==> src/rtl/mac_feeder_pkg.sv <==
// mac_feeder_pkg: shared types and latency constants for the MAC operand
// sequencer. The layer controller uses the same constants (and op_cycles)
// to budget how long one dot-product command occupies the MAC.
package mac_feeder_pkg;

  typedef enum logic [2:0] {
    S_IDLE,
    S_CLEAR,
    S_WAIT_CLR,
    S_STREAM,
    S_DRAIN,
    S_DONE
  } state_e;

  localparam int DEF_CLR_LAT = 2;
  localparam int DEF_MAC_LAT = 2;

  // Cycles from accepted start to the done pulse.
  function automatic int op_cycles(input int len, input int clr_lat, input int mac_lat);
    return (len == 0) ? 1 : 3 + clr_lat + len + mac_lat;
  endfunction

endpackage

==> src/rtl/mac_feeder.sv <==
// mac_feeder: turns one dot-product command into the MAC's clear/valid
// pulse protocol. Clears the accumulator, streams len operand pairs from
// the weight (a) and feature (b) memories, waits out the MAC pipeline and
// captures the final sum and overflow flag.
//
// Ports:
//   clk, rst                  clock, synchronous active-high reset
//   start, base_a/b, len      command (sampled only in IDLE)
//   busy, done                status; done is a one-cycle pulse
//   result, result_ovf        float32 dot product and sticky overflow
//   mem_a/b_rd, mem_a/b_addr  read port to operand memories (1-cycle latency)
//   mem_a/b_rdata             read data
//   mac_a/b, mac_a/b_valid    operands to the MAC
//   mac_clear                 one-cycle accumulator clear
//   mac_data_out, mac_overflow  MAC result and overflow flag
module mac_feeder
  import mac_feeder_pkg::*;
#(
  parameter int ADDR_W  = 10,
  parameter int LEN_W   = 10,
  parameter int CLR_LAT = DEF_CLR_LAT,
  parameter int MAC_LAT = DEF_MAC_LAT
) (
  input  logic              clk,
  input  logic              rst,
  input  logic              start,
  input  logic [ADDR_W-1:0] base_a,
  input  logic [ADDR_W-1:0] base_b,
  input  logic [LEN_W-1:0]  len,
  output logic              busy,
  output logic              done,
  output logic [31:0]       result,
  output logic              result_ovf,
  output logic              mem_a_rd,
  output logic              mem_b_rd,
  output logic [ADDR_W-1:0] mem_a_addr,
  output logic [ADDR_W-1:0] mem_b_addr,
  input  logic [31:0]       mem_a_rdata,
  input  logic [31:0]       mem_b_rdata,
  output logic [31:0]       mac_a,
  output logic [31:0]       mac_b,
  output logic              mac_a_valid,
  output logic              mac_b_valid,
  output logic              mac_clear,
  input  logic [31:0]       mac_data_out,
  input  logic              mac_overflow
);

  localparam int WMAX   = (CLR_LAT > MAC_LAT) ? CLR_LAT : MAC_LAT;
  localparam int WCNT_W = $clog2(WMAX + 1);

  state_e              state_q, state_d;
  logic [LEN_W-1:0]    idx_q, idx_d;      // issue counter, shared by both lanes
  logic [WCNT_W-1:0]   wcnt_q, wcnt_d;    // clear-wait / drain counter
  logic [ADDR_W-1:0]   base_a_q, base_a_d, base_b_q, base_b_d;
  logic [LEN_W-1:0]    len_q, len_d;
  logic [31:0]         result_q, result_d;
  logic                ovf_q, ovf_d;
  logic                vld_q;             // read issued last cycle -> data on rdata now
  logic [31:0]         hold_a_q, hold_b_q;

  always_comb begin
    state_d  = state_q;
    idx_d    = idx_q;
    wcnt_d   = wcnt_q;
    base_a_d = base_a_q;
    base_b_d = base_b_q;
    len_d    = len_q;
    result_d = result_q;
    ovf_d    = ovf_q;
    // Overflow window: first valid pair through the result sample cycle.
    // Valids cover the pairs, DRAIN covers the pipeline tail.
    if (vld_q || state_q == S_DRAIN) ovf_d = ovf_q | mac_overflow;
    unique case (state_q)
      S_IDLE: if (start) begin
        base_a_d = base_a;
        base_b_d = base_b;
        len_d    = len;
        idx_d    = '0;
        wcnt_d   = '0;
        ovf_d    = 1'b0;
        result_d = '0;
        state_d  = (len == '0) ? S_DONE : S_CLEAR;
      end
      S_CLEAR: begin
        wcnt_d  = '0;
        state_d = S_WAIT_CLR;
      end
      S_WAIT_CLR: begin
        if (wcnt_q == WCNT_W'(CLR_LAT - 1)) state_d = S_STREAM;
        else wcnt_d = wcnt_q + 1'b1;
      end
      S_STREAM: begin
        idx_d = idx_q + 1'b1;
        if (idx_q == len_q - 1'b1) begin
          wcnt_d  = '0;
          state_d = S_DRAIN;
        end
      end
      S_DRAIN: begin
        // Entered the cycle after the last read; the last valid pair is
        // that same cycle, so its sum lands MAC_LAT cycles later.
        if (wcnt_q == WCNT_W'(MAC_LAT)) begin
          result_d = mac_data_out;
          state_d  = S_DONE;
        end else begin
          wcnt_d = wcnt_q + 1'b1;
        end
      end
      S_DONE:  state_d = S_IDLE;
      default: state_d = S_IDLE;
    endcase
  end

  always_ff @(posedge clk) begin
    if (rst) begin
      state_q  <= S_IDLE;
      idx_q    <= '0;
      wcnt_q   <= '0;
      base_a_q <= '0;
      base_b_q <= '0;
      len_q    <= '0;
      result_q <= '0;
      ovf_q    <= 1'b0;
      vld_q    <= 1'b0;
      hold_a_q <= '0;
      hold_b_q <= '0;
    end else begin
      state_q  <= state_d;
      idx_q    <= idx_d;
      wcnt_q   <= wcnt_d;
      base_a_q <= base_a_d;
      base_b_q <= base_b_d;
      len_q    <= len_d;
      result_q <= result_d;
      ovf_q    <= ovf_d;
      vld_q    <= (state_q == S_STREAM);
      if (vld_q) begin
        hold_a_q <= mem_a_rdata;
        hold_b_q <= mem_b_rdata;
      end
    end
  end

  assign busy        = (state_q != S_IDLE);
  assign done        = (state_q == S_DONE);
  assign mac_clear   = (state_q == S_CLEAR);
  assign mem_a_rd    = (state_q == S_STREAM);
  assign mem_b_rd    = (state_q == S_STREAM);
  // Address arithmetic wraps modulo 2^ADDR_W.
  assign mem_a_addr  = base_a_q + ADDR_W'(idx_q);
  assign mem_b_addr  = base_b_q + ADDR_W'(idx_q);
  // The memory's output register is the operand register; hold the last
  // pair when no read data is arriving.
  assign mac_a       = vld_q ? mem_a_rdata : hold_a_q;
  assign mac_b       = vld_q ? mem_b_rdata : hold_b_q;
  assign mac_a_valid = vld_q;
  assign mac_b_valid = vld_q;
  assign result      = result_q;
  assign result_ovf  = ovf_q;

endmodule

==> config.mk <==
export PLATFORM = ihp-sg13g2
export DESIGN_NAME = mac_feeder
export DESIGN_NICKNAME = d
export VERILOG_FILES = /design/src/rtl/mac_feeder_pkg.sv /design/src/rtl/mac_feeder.sv
export SDC_FILE = /design/constraint.sdc
export NUM_CORES = 1
export LEC_CHECK = 0
export BUFFER_PORTS_ARGS = -buffer_cell sg13g2_buf_2
export CAP_MARGIN = 20
export CORE_MARGIN = 25
export CORE_UTILIZATION = 53
export CTS_CLUSTER_DIAMETER = 80
export DETAILED_ROUTE_END_ITERATION = 7
export MAX_ROUTING_LAYER = Metal4
export PLACE_DENSITY = 0.93
export SYNTH_ARGS = -nofsm -noshare
export SYNTH_HDL_FRONTEND = slang
export SYNTH_SLANG_ARGS = --single-unit
==> constraint.sdc <==
create_clock -name clk -period 1.6 [get_ports clk]
set_input_delay 0.16 -clock clk [delete_from_list [all_inputs] [get_ports clk]]
set_output_delay 0.16 -clock clk [all_outputs]
set_load 0.01 [all_outputs]
==> results of run 1 <==
through the flow:
step,hold WS [ns],cells
6_report,0.0374,1381
4_1_cts,0.0148,1393
3_3_place_gp,0.281,1240
5_1_grt,0.0177,1381
3_5_place_dp,0.288,1241
2_1_floorplan,0.266,963
worst max-delay path: stages, from the launching register on:
cell and delay, ns:
dfrbpq_2 0.22, buf_1 0.09, nor2_2 0.09, o21ai_1 0.10, a221oi_1 0.23, o21ai_1 0.17
o21ai_1 0.11, buf_2 0.14, and4_1 0.17, nor4_2 0.05, buf_2 0.09
power by group:
group	internal (W)	total, W	switching [W]
combinational	0.000481	0.00108	0.000598
sequential	0.00501	0.00510	0.0000860
clock	0.00299	0.00431	0.00132
total	0.00848	0.0105	0.00201
what timing repair did:
item / in CTS / in global routing
hold buffers: 62 / 0
endpoints found under the setup margin: 11 / 24
gates resized for setup: 9 / 17
setup buffers: 27 / 7
hold endpoints to repair: 61 / 0
pin swaps: 17 / 10
cells by family after synthesis:
kind of cell / share of synthesized area [%]
multiplexers: 8.69
flip-flops: 50.9
other: 0.0527
AND/OR/NAND/NOR: 20.6
buffers and inverters: 4.76
AO/OA/AOI/OAI: 9.96
XOR/XNOR: 5.06
Yosys cell counts:
cell | n | area share (%)
nand2_1 | 121 | 6.4
nor3_1 | 14 | 0.92
nand3_1 | 42 | 2.8
and2_1 | 75 | 4.9
and3_1 | 1 | 0.092
a221oi_1 | 3 | 0.32
xor2_1 | 15 | 1.6
buf_2 | 5 | 0.33
or2_1 | 7 | 0.46
nor2_1 | 35 | 1.8
o21ai_1 | 34 | 2.2
nor2b_2 | 1 | 0.092
mux2_1 | 66 | 8.7
xnor2_1 | 33 | 3.5
buf_1 | 57 | 3.0
buf_8 | 1 | 0.17
nor2b_1 | 8 | 0.53
dfrbpq_1 | 143 | 51
nor4_1 | 5 | 0.40
and4_1 | 6 | 0.63
inv_1 | 18 | 0.71
a21o_1 | 8 | 0.74
buf_16 | 1 | 0.33
tiehi | 1 | 0.053
buf_4 | 2 | 0.21
and2_2 | 1 | 0.079
nand4_1 | 4 | 0.32
nand3b_1 | 6 | 0.55
a22oi_1 | 6 | 0.47
a21oi_1 | 94 | 6.2
nor4_2 | 1 | 0.16
nand2b_1 | 7 | 0.46
per-layer routing:
| layer | track usage (%) | share of wire (%) |
|---|---|---|
| Metal2 | 32.7 | 55 |
| Metal3 | 15.3 | 37 |
| Metal4 | 1.19 | 8.1 |
| Metal5 | - | 0 |
path summary, 6_finish.rpt:
check | from | end | slack, ns | cells past startpoint
worst max-delay path | idx_q[1] | mem_b_addr[8] | -0.41 | 10
worst min-delay path | len[9] | len_q[9] | 0.04 | 3
worst max register to register | idx_q[2] | idx_q[9] | 0.09 | 9
worst min register to register | result[2] | result[2] | 0.30 | 2
state kept, by name, summed over array words and instances, names as in the netlist:
register / count
base_a_q: 10
result_ovf: 1
mac_a_valid: 1
hold_b_q: 32
wcnt_q: 2
len_q: 10
idx_q: 10
state_q: 3
hold_a_q: 32
result: 32
base_b_q: 10
area by class of cell:
class,instances,area (µm²)
sequential,143,7010
clock buffer,49,1500
multi-input combinational,593,6160
tie,143,1040
timing repair buffer,420,4140
fill,964,5410
inverter,18,98.0
clock inverter,15,81.6
==> impl_metrics.csv, run 1 <==
group,metric,value,unit
route,wl_per_cell,29.3,µm
grt,grt_overflow,0,
run_status,status,"complete, but fails checks",
floorplanning,design.die.area,0.0446,mm²
cells_and_area,n_antenna_cell,0,
synthesis,syn-mean-instance-area,16.8,µm²
placed_design,gp_congestion,0.734,
grt,grt_max_degree,17,
synthesis,ys_seq_area_share,50.9,%
placed_design,numPortBuffers,253,
run,maxCapViolCount,0,
timing,drv_slew,0,
cts,ctsRootBufferMaster,"buf_8",
timing,max_freq,0.499,GHz
cells_and_area,utilization,78.7,%
placed_design,placed_area,0.0172,mm²
timing,finalCritPeriodShare,125,%
cells_and_area,drive_gt1_share,24.4,%
grt,grt_pass1_wl,59.7,mm
timing,drv_fanout,1,
placed_design,post-place-ws,-0.0243,ns
cells_and_area,final_cell_mix,"266 x buf_2, 143 x tiehi, 138 x dfrbpq_1, 121 x nand2_1, 91 x a21oi_1",
cts,insertion_delay,0.37,ns
power_and_ir_drop,irDropWorstVdd,6.83,mV
route,drt_iter0_markers,708,
critical_path,worstSetupEndpointType,"output pin",
timing,grt_setup_unrepaired,"true",
synthesis,syn_inst,821,
floorplanning,die-width,211,µm
grt,antenna_found_initial,0,
power_and_ir_drop,leakage,513,nW
cts,cts_max_level,5,
grt,grt.total_usage,16.3,%
synthesis,syn_area,0.0138,mm²
power_and_ir_drop,power.total,0.0105,W
timing,setup_slack,-0.406,ns
timing,setup_tns,-3.17,ns
route,dr_wl_metal4,3.26,mm
grt,grt_pass1_vias,7874,
cells_and_area,final_area,0.0200,mm²
timing,min_period,2.01,ns
critical_path,critPathLaunchType,"register",
critical_path,required,1.44,ns
timing,skew,0.0126,ns
cells_and_area,area_growth_syn_to_layout,45.5,%
timing,finalSetupViolCount,12,
floorplanning,die_height,211,µm
timing,finalHoldViolCount,0,
critical_path,setup.worst_path.class,"reg -> out",
synthesis,ys_ff_latch,143,
floorplanning,start_util,54.1,%
critical_path,path_max_fanout,6,
floorplanning,rows,42,
critical_path,critPathArrivalTime,1.85,ns
route,antenna_left,0,
cells_and_area,final_common_cell,"buf_2",
synthesis,synth_cell_type_count,32,
route,via_count,7986,
cts,clk_pin_slew,0.03,ns
cts,cts_tree,"done",
floorplanning,ios,254,
route,wl_metal3,14.8,mm
route,drc,0,
timing,slew_headroom,82.0,%
power_and_ir_drop,power_density,523,mW/mm²
route,routedLengthmetal2,22.3,mm
placed_design,dp_hpwl,27.4,mm
cells_and_area,fin_nets,1498,
floorplanning,tap_cells,0,
cts,cts.sink_count,143,
cts,clock_path_buffers,3,
timing,tightest_slew,0.450,ns
worst_hold_path,hold_class,"in -> reg",
floorplanning,core_region_area,0.0255,mm²
route,wirelength,40.4,mm
route,firstDrtPassIters,5,
run_status,violations,"max-fanout violations, negative setup slack",
cts,cts_buffers,49,
route,vias_per_cell,5.78,
synthesis,yosys_warnings,1,
No activity file was read; power rests on OpenSTA's default activity.
==> run 2, diff against run 1 <==
- CORE_ASPECT_RATIO: default -> 1.2
==> impl_metrics.csv, run 2 (synthesis results as in run 1) <==
group,metric,value,unit
run_status,status,"complete, but fails checks",
run_status,violations,"max-fanout violations, negative setup slack",
placed_design,gp_congestion,0.764,
placed_design,numPortBuffers,253,
cells_and_area,final_common_cell,"buf_2",
floorplanning,ios,254,
critical_path,r2r_cells,8,
power_and_ir_drop,switchingPower,0.00202,W
critical_path,required,1.44,ns
grt,metal4_usage,0.654,%
floorplanning,die_height,227,µm
power_and_ir_drop,power.total,0.0105,W
cells_and_area,area_growth_syn_to_layout,45.1,%
floorplanning,die-width,197,µm
timing,max_freq,0.497,GHz
floorplanning,rows,46,
cells_and_area,n_antenna_cell,0,
critical_path,rr_endpoint,"state_q[2]",
grt,grt_busiest_layer,"Metal2",
grt,grt.total_usage,16.5,%
timing,setup_slack,-0.412,ns
grt,grtUsagemetal2,33.3,%
route,firstDrtPassIters,4,
timing,slew_headroom,84.9,%
cts,insertion_delay,0.37,ns
cts,ctsRootBufferMaster,"buf_8",
cells_and_area,instances_no_fill,1379,
cts,clock_path_buffers,3,
route,wl_per_cell,29.6,µm
run,maxCapViolCount,0,
timing,grt_setup_unrepaired,"true",
grt,grt_overflow,0,
critical_path,worstSetupEndpointType,"output pin",
timing,finalHoldViolCount,0,
cts,cts_buffers,49,
critical_path,endpoint,"mem_a_addr[8]",
cells_and_area,regArea,0.00701,mm²
route,via_count,7966,
cells_and_area,fill_cells,921,
cts,cts.sink_count,143,
critical_path,path_max_fanout,6,
critical_path,critPathArrivalTime,1.85,ns
timing,drv_slew,0,
floorplanning,core_region_area,0.0255,mm²
timing,min_period,2.01,ns
cts,clk_pin_slew,0.03,ns
cells_and_area,multi_input_area,0.00615,mm²
grt,grt_pass1_wl,60.0,mm
timing,tightest_slew,0.379,ns
power_and_ir_drop,irDropWorstVdd,6.78,mV
timing,finalCritPeriodShare,126,%
route,drc,0,
route,antenna_left,0,
grt,use_metal3,15.7,%
worst_hold_path,hold_class,"in -> reg",
timing,skew,0.0131,ns
power_and_ir_drop,clkPwrFrac,41.3,%
placed_design,dp_hpwl,28.4,mm
cells_and_area,utilization,78.5,%
cells_and_area,drive_gt1_share,23.9,%
timing,finalSetupViolCount,10,
placed_design,dp_cells,1244,
grt,antenna_found_initial,0,
cells_and_area,fin_nets,1496,
critical_path,critPathLaunchType,"register",
floorplanning,design.die.area,0.0447,mm²
timing,setup_tns,-3.17,ns
power_and_ir_drop,seqPwrFrac,48.5,%
cts,cts_tree,"done",
cts,cts_max_level,5,
cells_and_area,final_cell_mix,"264 x buf_2, 143 x tiehi, 141 x dfrbpq_1, 120 x nand2_1",
power_and_ir_drop,leakage,526,nW
grt,grt_pass1_vias,7818,
floorplanning,start_util,54.1,%
power_and_ir_drop,power_density,526,mW/mm²
power_and_ir_drop,cell_internal_pwr,0.00848,W
route,drt_iter0_markers,633,
critical_path,setup.worst_path.class,"reg -> out",
power_and_ir_drop,switching_share,19.2,%
critical_path,crit-reg2reg-launch,"idx_q[4]",
route,vias_per_cell,5.78,
grt,grt_max_degree,17,
critical_path,crit_start,"idx_q[1]",
route,wirelength,40.8,mm
floorplanning,tap_cells,0,
power_and_ir_drop,combPwrFrac,10.2,%
timing,drv_fanout,1,
critical_path,r2r_setup_slack,0.14,ns
## run 2: cell count changes in the layout (fill, tap and decap cells not counted), moves of 2 or more
cell	change
buf_1	+2
buf_2	-2
dfrbpq_1	+3
dfrbpq_2	-3
dlygate4sd3_1	-2
nor2_1	+3
nor2_2	-3
## run 2: timing repair
item                                   CTS  global route
gates cloned                             0             0
pin swaps                               16             9
gates resized for setup                  9             8
setup endpoints to repair               13            15
setup buffers                            7             5
hold buffers                            60             0
endpoints found under the hold margin   61             0
## run 2: final cells by class
| type | count | area share (%) |
|---|---|---|
| clock buffer | 49 | 7.53 |
| sequential | 143 | 35.1 |
| inverter | 18 | 0.490 |
| clock inverter | 15 | 0.409 |
| tie | 143 | 5.19 |
| timing repair buffer | 418 | 20.5 |
| multi-input combinational | 593 | 30.8 |
## run 2: power by group through the flow
stage	Clock, W	Combinational (W)	Sequential [W]
6_report	0.00433	0.00107	0.00510
5_1_grt	0.00453	0.00116	0.00510
4_1_cts	0.00435	0.00102	0.00509
3_5_place_dp	0	0.000912	0.00513
3_3_place_gp	0	0.000880	0.00512
2_1_floorplan	0	0.000569	0.00509
## run 2: critical path: stages (launching register included)
cell	delay, ns
dfrbpq_2	0.21
buf_1	0.09
buf_8	0.08
and2_1	0.09
a221oi_1	0.09
buf_2	0.13
o21ai_1	0.11
a221oi_1	0.17
buf_2	0.14
nor2b_2	0.04
o21ai_1	0.11
xnor2_1	0.12
buf_2	0.11
## run 2: through the flow
| stage | area (µm²) | hold WS (ns) | setup WS, ns |
|---|---|---|---|
| after floorplan | 14800 | 0.266 | 0.190 |
| after global placement | 17300 | 0.281 | 0.0310 |
| after detailed placement | 17300 | 0.288 | -0.0799 |
| after CTS | 19900 | 0.00998 | -0.322 |
| after global routing | 20000 | 0.000562 | -0.542 |
| final | 20000 | 0.0113 | -0.412 |
## run 2: per-layer routing
layer	routed length, µm	vias up
Metal5	0	-
Metal4	2480	0
Metal3	15500	389
Metal2	22800	3742
Metal1	-	3835
## run 2: worst min path at each step
stage                          start     endpoint  slack (ns)  cells after the start
global route        mac_data_out[20]   result[20]      0.0006                      3
detailed placement        result[11]   result[11]        0.29                      2
global placement          result[24]   result[24]        0.28                      2
floorplan                  base_a[0]  base_a_q[0]        0.27                      2
finish              mac_data_out[20]   result[20]        0.01                      3
CTS                 mac_data_out[20]   result[20]        0.01                      3
